## src/rtl/adder_nios_mem_pkg.sv

```systemverilog
// Shared constants and types for the adder_nios on-chip RAM fill/check engine.
package adder_nios_mem_pkg;

   localparam int ADDR_W = 13;
   localparam int DATA_W = 32;
   localparam int DEPTH  = 8192;
   localparam int LEN_W  = 14;

   localparam logic MODE_FILL  = 1'b0;
   localparam logic MODE_CHECK = 1'b1;

   typedef enum logic [2:0] {
      S_IDLE,
      S_FILL,
      S_CHECK,
      S_DRAIN,
      S_DONE
   } state_t;

endpackage

```

## src/rtl/adder_nios_pattern_gen.sv

```systemverilog
// Word counter, wrapping RAM address and pattern value for one transfer.
module adder_nios_pattern_gen
   import adder_nios_mem_pkg::*;
(
   input  logic              clk,
   input  logic              reset_n,
   input  logic              load,
   input  logic              advance,
   input  logic [ADDR_W-1:0] base_addr,
   input  logic [LEN_W-1:0]  length,
   input  logic [DATA_W-1:0] pattern,
   input  logic              incr,
   output logic              last,
   output logic [ADDR_W-1:0] addr,
   output logic [DATA_W-1:0] data
);

   logic [LEN_W-1:0] cnt;
   logic [LEN_W-1:0] lim;
   logic             step;

   // The address is exactly ADDR_W bits wide, so it wraps 8191 -> 0 by itself.
   always_ff @(posedge clk or negedge reset_n) begin
      if (!reset_n) begin
         cnt  <= '0;
         lim  <= '0;
         addr <= '0;
         data <= '0;
         step <= 1'b0;
      end else if (load) begin
         cnt  <= '0;
         lim  <= length - LEN_W'(1);
         addr <= base_addr;
         data <= pattern;
         step <= incr;
      end else if (advance) begin
         cnt  <= cnt + LEN_W'(1);
         addr <= addr + ADDR_W'(1);
         data <= data + {{(DATA_W-1){1'b0}}, step};
      end
   end

   assign last = (cnt == lim);

endmodule

```

## src/rtl/adder_nios_mem_fill_engine.sv

```systemverilog
// Avalon-MM master that fills or verifies a word range of the on-chip RAM.
module adder_nios_mem_fill_engine
   import adder_nios_mem_pkg::*;
(
   input  logic              clk,
   input  logic              reset_n,
   input  logic              start,
   input  logic              mode,
   input  logic [ADDR_W-1:0] base_addr,
   input  logic [LEN_W-1:0]  length,
   input  logic [DATA_W-1:0] pattern,
   input  logic              incr,
   output logic              busy,
   output logic              done,
   output logic              err_flag,
   output logic [LEN_W-1:0]  err_count,
   output logic [ADDR_W-1:0] first_err_addr,
   output logic [ADDR_W-1:0] mem_address,
   output logic [3:0]        mem_byteenable,
   output logic              mem_chipselect,
   output logic              mem_write,
   output logic [DATA_W-1:0] mem_writedata,
   input  logic [DATA_W-1:0] mem_readdata
);

   state_t            state;
   logic              load;
   logic              adv;
   logic              last;
   logic [ADDR_W-1:0] pg_addr;
   logic [DATA_W-1:0] pg_data;
   logic [LEN_W-1:0]  len_c;
   logic [DATA_W-1:0] exp1;
   logic [DATA_W-1:0] cmp_exp;
   logic [ADDR_W-1:0] cmp_addr;
   logic              cmp_vld;
   logic              mism;

   assign len_c = (length > LEN_W'(DEPTH)) ? LEN_W'(DEPTH) : length;
   assign load  = (state == S_IDLE) && start;
   assign adv   = (state == S_FILL) || (state == S_CHECK);
   assign mism  = cmp_vld && (mem_readdata != cmp_exp);

   assign mem_byteenable = 4'hF;

   adder_nios_pattern_gen u_gen (
      .clk       (clk),
      .reset_n   (reset_n),
      .load      (load),
      .advance   (adv),
      .base_addr (base_addr),
      .length    (len_c),
      .pattern   (pattern),
      .incr      (incr),
      .last      (last),
      .addr      (pg_addr),
      .data      (pg_data)
   );

   always_ff @(posedge clk or negedge reset_n) begin
      if (!reset_n) begin
         state <= S_IDLE;
      end else begin
         unique case (state)
            S_IDLE:
               if (start) begin
                  if (len_c == '0)
                     state <= S_DONE;
                  else if (mode == MODE_CHECK)
                     state <= S_CHECK;
                  else
                     state <= S_FILL;
               end
            S_FILL:  if (last) state <= S_DONE;
            S_CHECK: if (last) state <= S_DRAIN;
            S_DRAIN: state <= S_DONE;
            S_DONE:  state <= S_IDLE;
            default: state <= S_IDLE;
         endcase
      end
   end

   // Bus outputs lag the state by one register stage.
   always_ff @(posedge clk or negedge reset_n) begin
      if (!reset_n) begin
         busy           <= 1'b0;
         done           <= 1'b0;
         mem_chipselect <= 1'b0;
         mem_write      <= 1'b0;
         mem_address    <= '0;
         mem_writedata  <= '0;
         exp1           <= '0;
      end else begin
         busy           <= adv || (state == S_DRAIN);
         done           <= (state == S_DONE);
         mem_chipselect <= adv;
         mem_write      <= (state == S_FILL);
         if (adv) begin
            mem_address <= pg_addr;
            exp1        <= pg_data;
         end
         if (state == S_FILL)
            mem_writedata <= pg_data;
      end
   end

   // Expected word is aligned with the cycle the RAM returns its read data.
   always_ff @(posedge clk or negedge reset_n) begin
      if (!reset_n) begin
         cmp_vld        <= 1'b0;
         cmp_exp        <= '0;
         cmp_addr       <= '0;
         err_flag       <= 1'b0;
         err_count      <= '0;
         first_err_addr <= '0;
      end else begin
         cmp_vld  <= mem_chipselect && !mem_write;
         cmp_exp  <= exp1;
         cmp_addr <= mem_address;
         if (load) begin
            err_flag       <= 1'b0;
            err_count      <= '0;
            first_err_addr <= '0;
         end else if (mism) begin
            err_count <= err_count + LEN_W'(1);
            if (!err_flag) begin
               err_flag       <= 1'b1;
               first_err_addr <= cmp_addr;
            end
         end
      end
   end

endmodule

```

## config.mk

```make
export PLATFORM = ihp-sg13g2
export DESIGN_NAME = adder_nios_mem_fill_engine
export DESIGN_NICKNAME = d
export VERILOG_FILES = /design/src/rtl/adder_nios_mem_pkg.sv /design/src/rtl/adder_nios_pattern_gen.sv /design/src/rtl/adder_nios_mem_fill_engine.sv
export SDC_FILE = /design/constraint.sdc
export NUM_CORES = 1
export LEC_CHECK = 0
export BUFFER_PORTS_ARGS = -buffer_cell sg13g2_buf_2
export CORE_MARGIN = 20
export CORE_UTILIZATION = 30
export CTS_CLUSTER_DIAMETER = 100
export DETAILED_ROUTE_END_ITERATION = 10
export PLACE_DENSITY = 0.47
export SLEW_MARGIN = 20
export SYNTH_ARGS = -nofsm -noshare
export SYNTH_HDL_FRONTEND = slang
export SYNTH_SLANG_ARGS = --single-unit
```

## constraint.sdc

```tcl
create_clock -name clk -period 1.9 [get_ports clk]
set_input_delay 0.38 -clock clk [delete_from_list [all_inputs] [get_ports clk]]
set_output_delay 0.38 -clock clk [all_outputs]
set_load 0.02 [all_outputs]
```

==> results of run 1 <==
## state kept, by name (all words and copies together) (netlist names), 3 cells and up
register        flops
exp1               32
u_gen.cnt          14
first_err_addr     13
u_gen.lim          14
cmp_addr           13
mem_writedata      32
u_gen.data         32
cmp_exp            32
state               3
mem_address        13
err_count          14
u_gen.addr         13
## Yosys cell counts (all sizes together)
master,instances
xnor2,67
nand3b,5
or2,4
dfrbpq,232
a21oi,33
nand3,37
nor2b,5
nand2,73
tiehi,1
inv,41
o21ai,63
a221oi,2
a22oi,24
a21o,8
or3,4
nor3,11
mux2,81
nand4,28
and3,7
and2,41
buf,66
nand2b,2
xor2,29
or4,5
nor4,11
nor2,47
and4,4
## stage by stage
step	utilization, %	std cells	area (um2)
floorplan	-	934	19000
global placement	33.9	1161	20900
detailed placement	33.9	1161	20900
CTS	36.7	1205	22600
global route	36.7	1205	22600
finish	36.7	1205	22600
## layer usage
layer	GRT usage, %	share of wire (%)	vias to the layer above
Metal5	0	0	-
Metal4	0	0.72	0
Metal3	10.3	46	37
Metal2	14.6	53	3204
Metal1	-	-	3920
## worst reg2reg max path, stage by stage (launching register included)
cell,delay (ps)
dfrbpq_1,170
xnor2_1,90
nand4_1,320
nor4_2,270
buf_8,140
a21o_1,140
buf_1,160
or4_1,130
a21oi_1,60
## cells by family after synthesis
| logic type | synth area share [%] |
|---|---|
| compound gates | 6.68 |
| xor+xnor | 7.35 |
| buf+inv | 4.54 |
| flops | 59.9 |
| mux | 7.75 |
| other cells | 0.0383 |
| simple gates | 13.7 |
## placed cells by master (no fill, tap or decap)
cell type and instances:
a21o_1 8, a21oi_1 32, a21oi_2 1, a221oi_1 2
a22oi_1 24, and2_1 41, and3_1 7, and4_1 4
buf_1 99, buf_16 33, buf_2 186, buf_4 4
buf_8 13, dfrbpq_1 232, inv_1 43, mux2_1 81
nand2_1 73, nand2b_1 2, nand3_1 37, nand3b_1 5
nand4_1 28, nor2_1 46, nor2_2 1, nor2b_1 5
nor3_1 10, nor3_2 1, nor4_1 6, nor4_2 5
o21ai_1 63, or2_1 4, or3_1 4, or4_1 5
tiehi 4, xnor2_1 67, xor2_1 29
## path summary, 6_finish.rpt
kind | to | slack (ps) | depth (start not counted) | start
setup reg to reg | err_count[9] | 290 | 8 | cmp_exp[7]
hold / removal | cmp_exp[18] | 200 | 0 | exp1[18]
min in group asynchronous | u_gen.cnt[6] | 510 | 2 | reset_n
setup / recovery | err_count[9] | 290 | 8 | cmp_exp[7]
max in group asynchronous | cmp_exp[7] | 1020 | 4 | reset_n
hold reg to reg | cmp_exp[18] | 200 | 0 | exp1[18]
## final cells by class
type	instances	area share (%)
Inverter	41	0.986
Sequential cell	232	50.2
Tie cell	4	0.128
Multi-Input combinational cell	591	29.8
Timing Repair Buffer	293	11.3
Clock inverter	2	0.0481
Clock buffer	42	7.55
## report_power, final
group          internal (mW)  switching [mW]
Sequential              9.52           0.982
Combinational           2.37            2.48
Clock                   2.87            1.46
==> results.sh, run 1 <==
export IMPL_status="complete, no violations"
export IMPL_ir_drop_mv=11.4
export IMPL_overflow=0
export IMPL_grt_total_usage_pct=6.11
export IMPL_cts_setup_buffers=0
export IMPL_die_area_um2=84900
export IMPL_taps=0
export IMPL_required_ps=2060
export IMPL_cp_slowest_cell="nand4_1"
export IMPL_synth_top_area_cell="dfrbpq_1"
export IMPL_critPathArrivalTime_ps=1770
export IMPL_drv_slew=0
export IMPL_numClockSinks=232
export IMPL_diodes=0
export IMPL_hold_viol=0
export IMPL_skew_ps=11.0
export IMPL_vias=7161
export IMPL_fanout_violations=0
export IMPL_seq_area_frac_synth_pct=59.9
export IMPL_worst_pin_slew_ps=346
export IMPL_rsz0062_at_grt="false"
export IMPL_hold_path_class="flip-flop to flip-flop"
export IMPL_crit_fanout=8
export IMPL_multi_input_area_um2=6730
export IMPL_yosys_warnings=1
export IMPL_drc=0
export IMPL_syn_inst=931
export IMPL_cp_top_family="simple AND/OR/NAND/NOR gates"
export IMPL_period_needed_ps=1610
export IMPL_synthToLayoutAreaGrowth_pct=19.3
export IMPL_setup_tns_ps=0
export IMPL_path_cells="xnor2_1, nand4_1, nor4_2, buf_8, a21o_1, buf_1, or4_1, a21oi_1"
export IMPL_syn_area_um2=19000
export IMPL_max_slew_margin_pct=86.2
export IMPL_cts_root_buf="buf_8"
export IMPL_seq_area_um2=11400
export IMPL_globalplace_congestion=0.506
export IMPL_wl_metal3_um=18500
export IMPL_fillers=3898
export IMPL_clock_path_buffers=3
export IMPL_pre_cts_slack_ps=-34.4
export IMPL_wire_per_inst_um=33.2
export IMPL_powerDensity_nw_per_um2=870
export IMPL_wl_metal4_um=286
export IMPL_numCtsBuffers=39
export IMPL_p_leak_nw=2570
export IMPL_port_buffers=172
export IMPL_via_per_inst=5.94
export IMPL_start_util_pct=30.8
export IMPL_num_rows=65
export IMPL_place_detailed_hpwl_um=31900
export IMPL_yosysUniqueCellTypes=35
export IMPL_cts_tree="done"
export IMPL_first_pass_iters=4
export IMPL_layout_nets=1298
export IMPL_coreArea_um2=61700
export IMPL_grt_pass1_vias=7690
export IMPL_pin_count=177
export IMPL_fmax_mhz=621
export IMPL_max_stage_delay_ps=320
export IMPL_grt_start_max_net_pins=9
export IMPL_drt_iter0_markers=304
export IMPL_critPathKind="flip-flop to flip-flop"
export IMPL_worst_setup_path_start_kind="flip-flop"
export IMPL_clkTransAtPathRegs_ps=20
export IMPL_whs_ps=203
export IMPL_drt_total_wl_um=40000
export IMPL_grt_pass1_wl_um=58800
export IMPL_p_total_mw=19.7
export IMPL_setup_slack_ps=290
export IMPL_die_w_um=291
export IMPL_die_h_um=291
export IMPL_antenna_found_initial=0
export IMPL_avgSynthCellArea_um2=20.4
export IMPL_ant_nets=0
export IMPL_ys_ff_latch=232
export IMPL_htreeDepth=3
export IMPL_max_cap_violations=0
export IMPL_setup_viol=0
export IMPL_postCtsHoldBufs=0
export IMPL_drt_metal2_wl_um=21200
export IMPL_finalCritPeriodShare_pct=84.8
export IMPL_synthTopCellsByArea="dfrbpq_1 60%, mux2_1 7.7%, xnor2_1 5.1%"
export IMPL_netlist_area_leader_share_pct=59.9
export IMPL_end_kind="flip-flop"
export IMPL_crit_buf_inv=2
export IMPL_clock_latency_ps=290
export IMPL_ctsResizeCount=0
export IMPL_drive_gt1_share_pct=20.2
Power figures use the tool's default switching activity.
==> run 2: changes to the inputs <==
==> constraint.sdc (replaced) <==
create_clock -name clk -period 1.6 [get_ports clk]
set_input_delay 0.32 -clock clk [delete_from_list [all_inputs] [get_ports clk]]
set_output_delay 0.32 -clock clk [all_outputs]
set_load 0.02 [all_outputs]
==> run 2 against run 1 <==
Compared with the run above:
- critical path type unchanged
- largest cell class unchanged
- die area unchanged
- clock-buffer cell count increased by 1
- total power is 20% higher
==> results.sh, run 2 (synthesis results as in run 1) <==
export IMPL_overflow=0
export IMPL_grt_total_usage_pct=6.16
export IMPL_placed_cells=1191
export IMPL_start_util_pct=30.8
export IMPL_design_area_um2=23000
export IMPL_drt_iter0_markers=289
export IMPL_synthToLayoutAreaGrowth_pct=21.0
export IMPL_fmax_mhz=644
export IMPL_cts_setup_buffers=0
export IMPL_required_ps=1770
export IMPL_die_area_um2=84900
export IMPL_setup_viol=0
export IMPL_grt_pass1_vias=7988
export IMPL_skew_ps=6.40
export IMPL_place_detailed_hpwl_um=31800
export IMPL_coreArea_um2=61700
export IMPL_drv_slew=0
export IMPL_postCtsHoldBufs=0
export IMPL_hold_path_class="primary input to flip-flop"
export IMPL_numCtsBuffers=39
export IMPL_die_w_um=291
export IMPL_mostFrequentLayoutCell="dfrbpq_1"
export IMPL_numClockSinks=232
export IMPL_wl_metal4_um=221
export IMPL_period_needed_ps=1550
export IMPL_multi_input_area_um2=6740
export IMPL_globalplace_congestion=0.506
export IMPL_max_stage_delay_ps=320
export IMPL_clock_path_buffers=3
export IMPL_ant_nets=0
export IMPL_r2r_end="first_err_addr[7]"
export IMPL_worst_setup_path_start_kind="flip-flop"
export IMPL_ir_drop_mv=22.2
export IMPL_vias=7255
export IMPL_dpl_cell_area_um2=21200
export IMPL_taps=0
export IMPL_pin_count=177
export IMPL_highest_layer="Metal4"
export IMPL_fanout_violations=0
export IMPL_p_leak_nw=2560
export IMPL_drt_total_wl_um=40200
export IMPL_htreeDepth=3
export IMPL_wl_metal3_um=18600
export IMPL_num_rows=65
export IMPL_grt_start_max_net_pins=9
export IMPL_crit_buf_inv=2
export IMPL_crit_reg2reg_launch="cmp_exp[6]"
export IMPL_crit_fanout=8
export IMPL_hold_path_startpoint="pattern[5]"
export IMPL_r2r_setup_slack_ps=50
export IMPL_powerDensity_nw_per_um2=1030
export IMPL_status="complete, no violations"
export IMPL_worst_pin_slew_ps=325
export IMPL_seq_area_um2=11400
export IMPL_wire_per_inst_um=32.6
export IMPL_layout_common_cells="232 x dfrbpq_1, 208 x buf_2, 102 x buf_1"
export IMPL_instances_no_fill=1234
export IMPL_drc=0
export IMPL_layout_nets=1328
export IMPL_die_h_um=291
export IMPL_drt_metal2_wl_um=21400
export IMPL_hold_viol=0
export IMPL_port_buffers=172
export IMPL_cts_tree="done"
export IMPL_fillers=3867
export IMPL_clkTransAtPathRegs_ps=30
export IMPL_r2r_cells=8
export IMPL_first_pass_iters=4
export IMPL_via_per_inst=5.88
export IMPL_diodes=0
export IMPL_hold_depth=3
export IMPL_clock_latency_ps=290
export IMPL_rsz0062_at_grt="true"
export IMPL_max_slew_margin_pct=87.0
export IMPL_setup_tns_ps=0
export IMPL_fin_util_pct=37.2
export IMPL_grt_pass1_wl_um=59500
export IMPL_cts_root_buf="buf_8"
export IMPL_end_kind="flip-flop"
export IMPL_path_cells="xnor2_1, nand4_1, nor4_2, buf_8, a21o_2, nor2_2, buf_8, mux2_1"
export IMPL_cp_top_family="simple AND/OR/NAND/NOR gates"
export IMPL_critPathArrivalTime_ps=1730
export IMPL_cp_slowest_cell="nand4_1"
export IMPL_drive_gt1_share_pct=22.2
export IMPL_min_to="u_gen.data[5]"
export IMPL_antenna_found_initial=0
export IMPL_cpMostUsedCell="buf_8"
export IMPL_critPathKind="flip-flop to flip-flop"
export IMPL_max_cap_violations=0
export IMPL_finalCritPeriodShare_pct=97.0
-- run 2: repair_timing --
item,in CTS,in global routing
gates cloned,0,0
pin swaps,3,3
setup endpoints to repair,21,25
gates resized for setup,1,7
-- run 2: tightest hold or removal path: stages --
cell and delay [ps]:
buf_2 60, nand2_1 30, o21ai_1 40
-- run 2: through the flow --
| stage | hold slack (ps) | setup slack (ps) | power, mW |
|---|---|---|---|
| CTS | 158 | -40.2 | 24.0 |
| global placement | 196 | -271 | 18.7 |
| floorplan | 193 | 95.0 | 16.2 |
| finish | 190 | 48.1 | 23.7 |
| detailed placement | 201 | -261 | 18.7 |
| global route | 141 | -108 | 24.9 |
-- run 2: layer usage --
layer	vias up	global-route usage (%)
Metal1	3973	-
Metal5	-	0
Metal4	0	0
Metal3	26	10.3
Metal2	3256	14.7
-- run 2: report_power, final --
part           internal [mW]  switching, mW  total (mW)
clock                   3.45           1.77        5.22
sequential              11.3           1.03        12.3
combinational           3.02           3.10        6.13
total                   17.8           5.90        23.7
-- run 2: final cells by class --
cell class	count	area share (%)
flip-flops and latches	232	49.5
tie cells	4	0.126
multi-input cells	591	29.3
clock buffers	43	7.55
repair buffers	323	12.5
inverters	41	0.972
-- run 2: worst max-delay path by stage --
stage,startpoint,cells past startpoint,endpoint,slack [ps]
after CTS,cmp_exp[6],8,first_err_addr[5],-40
after global routing,cmp_exp[6],8,first_err_addr[1],-110
after global placement,mem_readdata[7],9,err_count[9],-270
after detailed placement,mem_readdata[7],9,err_count[9],-260
after floorplan,mem_readdata[17],8,first_err_addr[10],100
final,cmp_exp[6],8,first_err_addr[7],50
==> run 3: changes to the inputs <==
--- a/config.mk
+++ b/config.mk
@@ -10,7 +10,7 @@
 export CORE_UTILIZATION = 30
 export CTS_CLUSTER_DIAMETER = 100
 export DETAILED_ROUTE_END_ITERATION = 10
-export PLACE_DENSITY = 0.47
+export PLACE_DENSITY = 0.48
 export SLEW_MARGIN = 20
 export SYNTH_ARGS = -nofsm -noshare
 export SYNTH_HDL_FRONTEND = slang
==> run 3 against run 2 <==
Compared with the run above:
- non-clock buffer count fell by 2
- combinational power increased by 1%
- wire length grew 0.24%
- register-to-register slack improved by 50 ps
- largest power group unchanged
- highest routed layer unchanged
==> results.sh, run 3 (synthesis results as in run 1) <==
export IMPL_worst_setup_path_start_kind="flip-flop"
export IMPL_numCtsBuffers=39
export IMPL_grt_pass1_wl_um=59500
export IMPL_max_stage_delay_ps=320
export IMPL_whs_ps=186
export IMPL_required_ps=1760
export IMPL_clkTransAtPathRegs_ps=20
export IMPL_pin_count=177
export IMPL_fin_util_pct=37.3
export IMPL_max_cap_violations=0
export IMPL_swShare_pct=24.8
export IMPL_via_per_inst=5.93
export IMPL_antenna_found_initial=0
export IMPL_first_pass_iters=4
export IMPL_wl_metal4_um=607
export IMPL_placed_cells=1187
export IMPL_clock_path_buffers=3
export IMPL_diodes=0
export IMPL_switchingPower_mw=5.87
export IMPL_design_area_um2=23000
export IMPL_finalCritPeriodShare_pct=94.1
export IMPL_layout_nets=1326
export IMPL_coreArea_um2=61700
export IMPL_fanout_violations=0
export IMPL_crit_fanout=7
export IMPL_drt_metal2_wl_um=20900
export IMPL_crit_reg2reg_launch="cmp_exp[7]"
export IMPL_taps=0
export IMPL_period_needed_ps=1510
export IMPL_skew_ps=9.87
export IMPL_powerDensity_nw_per_um2=1030
export IMPL_die_area_um2=84900
export IMPL_drt_total_wl_um=40300
export IMPL_clock_latency_ps=290
export IMPL_num_rows=65
export IMPL_grt_start_max_net_pins=9
export IMPL_hold_path_startpoint="pattern[6]"
export IMPL_grt_total_usage_pct=6.16
export IMPL_htreeDepth=3
export IMPL_hold_path_class="primary input to flip-flop"
export IMPL_fillers=3846
export IMPL_clkPwrFrac_pct=21.7
export IMPL_startpoint="cmp_exp[7]"
export IMPL_setup_slack_ps=94.9
export IMPL_port_buffers=172
export IMPL_end_kind="flip-flop"
export IMPL_wl_metal3_um=18800
export IMPL_drv_slew=0
export IMPL_p_total_mw=23.7
export IMPL_cts_root_buf="buf_8"
export IMPL_p_comb_share_pct=26.2
export IMPL_cp_slowest_cell="nand4_1"
export IMPL_layout_common_cells="231 x dfrbpq_1, 204 x buf_2, 97 x buf_1"
export IMPL_globalplace_congestion=0.509
export IMPL_drt_iter0_markers=235
export IMPL_fmax_mhz=664
export IMPL_path_cells="xnor2_1, nand4_1, nor4_2, buf_8, buf_4, a21oi_2, buf_8, nand4_1, a21oi_1"
export IMPL_numClockSinks=232
export IMPL_status="complete, no violations"
export IMPL_rsz0062_at_grt="true"
export IMPL_synthToLayoutAreaGrowth_pct=21.4
export IMPL_grt_pass1_vias=7988
export IMPL_overflow=0
export IMPL_drc=0
export IMPL_setup_viol=0
export IMPL_p_leak_nw=2560
export IMPL_setup_tns_ps=0
export IMPL_die_w_um=291
export IMPL_place_detailed_hpwl_um=32100
export IMPL_drive_gt1_share_pct=22.6
export IMPL_cell_internal_pwr_mw=17.8
export IMPL_wire_per_inst_um=32.7
export IMPL_hold_viol=0
export IMPL_postCtsHoldBufs=0
export IMPL_worst_pin_slew_ps=332
export IMPL_pre_cts_slack_ps=-289
export IMPL_instances_no_fill=1232
export IMPL_ir_drop_mv=12.3
export IMPL_ant_nets=0
export IMPL_die_h_um=291
export IMPL_dpl_cell_area_um2=21300
export IMPL_critPathKind="flip-flop to flip-flop"
export IMPL_critPathArrivalTime_ps=1670
export IMPL_mostFrequentLayoutCell="dfrbpq_1"
export IMPL_cts_tree="done"
export IMPL_r2r_setup_slack_ps=90
export IMPL_vias=7309
export IMPL_p_seq_share_pct=52.2
export IMPL_start_util_pct=30.8
export IMPL_max_slew_margin_pct=86.8
-- run 3: path summary, 6_finish.rpt --
check / end / depth (start not counted)
max in group asynchronous: err_count[8] / 3
max: err_count[10] / 9
max reg2reg: err_count[10] / 9
min in group asynchronous: u_gen.cnt[8] / 2
min reg2reg: cmp_exp[20] / 0
min: u_gen.data[6] / 3
-- run 3: metal layers --
| layer | vias to the layer above | global-route usage, % | part of all wire (%) |
|---|---|---|---|
| Metal1 | 3964 | - | - |
| Metal2 | 3312 | 14.5 | 52 |
| Metal3 | 33 | 10.5 | 47 |
| Metal4 | 0 | 0 | 1.5 |
| Metal5 | - | 0 | 0 |
-- run 3: power by group through the flow --
stage	clock network (mW)	registers, mW	logic [mW]
2_1_floorplan	0	12.4	3.82
3_3_place_gp	0	12.5	6.25
3_5_place_dp	0	12.5	6.28
4_1_cts	5.23	12.4	6.30
5_1_grt	5.44	12.6	6.84
6_report	5.13	12.4	6.20
-- run 3: what timing repair did --
action | CTS | global route
gates resized for setup | 0 | 8
setup buffers | 0 | 2
pin swaps | 2 | 2
cloned | 0 | 0
setup endpoints to repair | 21 | 27
-- run 3: layout make-up --
class                      count  area, um2  area share, %
sequential                   232      11400           49.4
timing repair buffer         321       2950           12.8
clock inverter                 1       7.26         0.0315
tie                            4       29.0          0.126
clock buffer                  42       1710           7.42
multi-input combinational    591       6740           29.3
inverter                      41        223          0.969
-- run 3: critical path: cells and delay by family, from the launching register on --
family,cells,cell delay [ps]
xor+xnor,1,80
buf+inv,3,340
simple gates,3,600
compound gates,2,180
flops,1,170
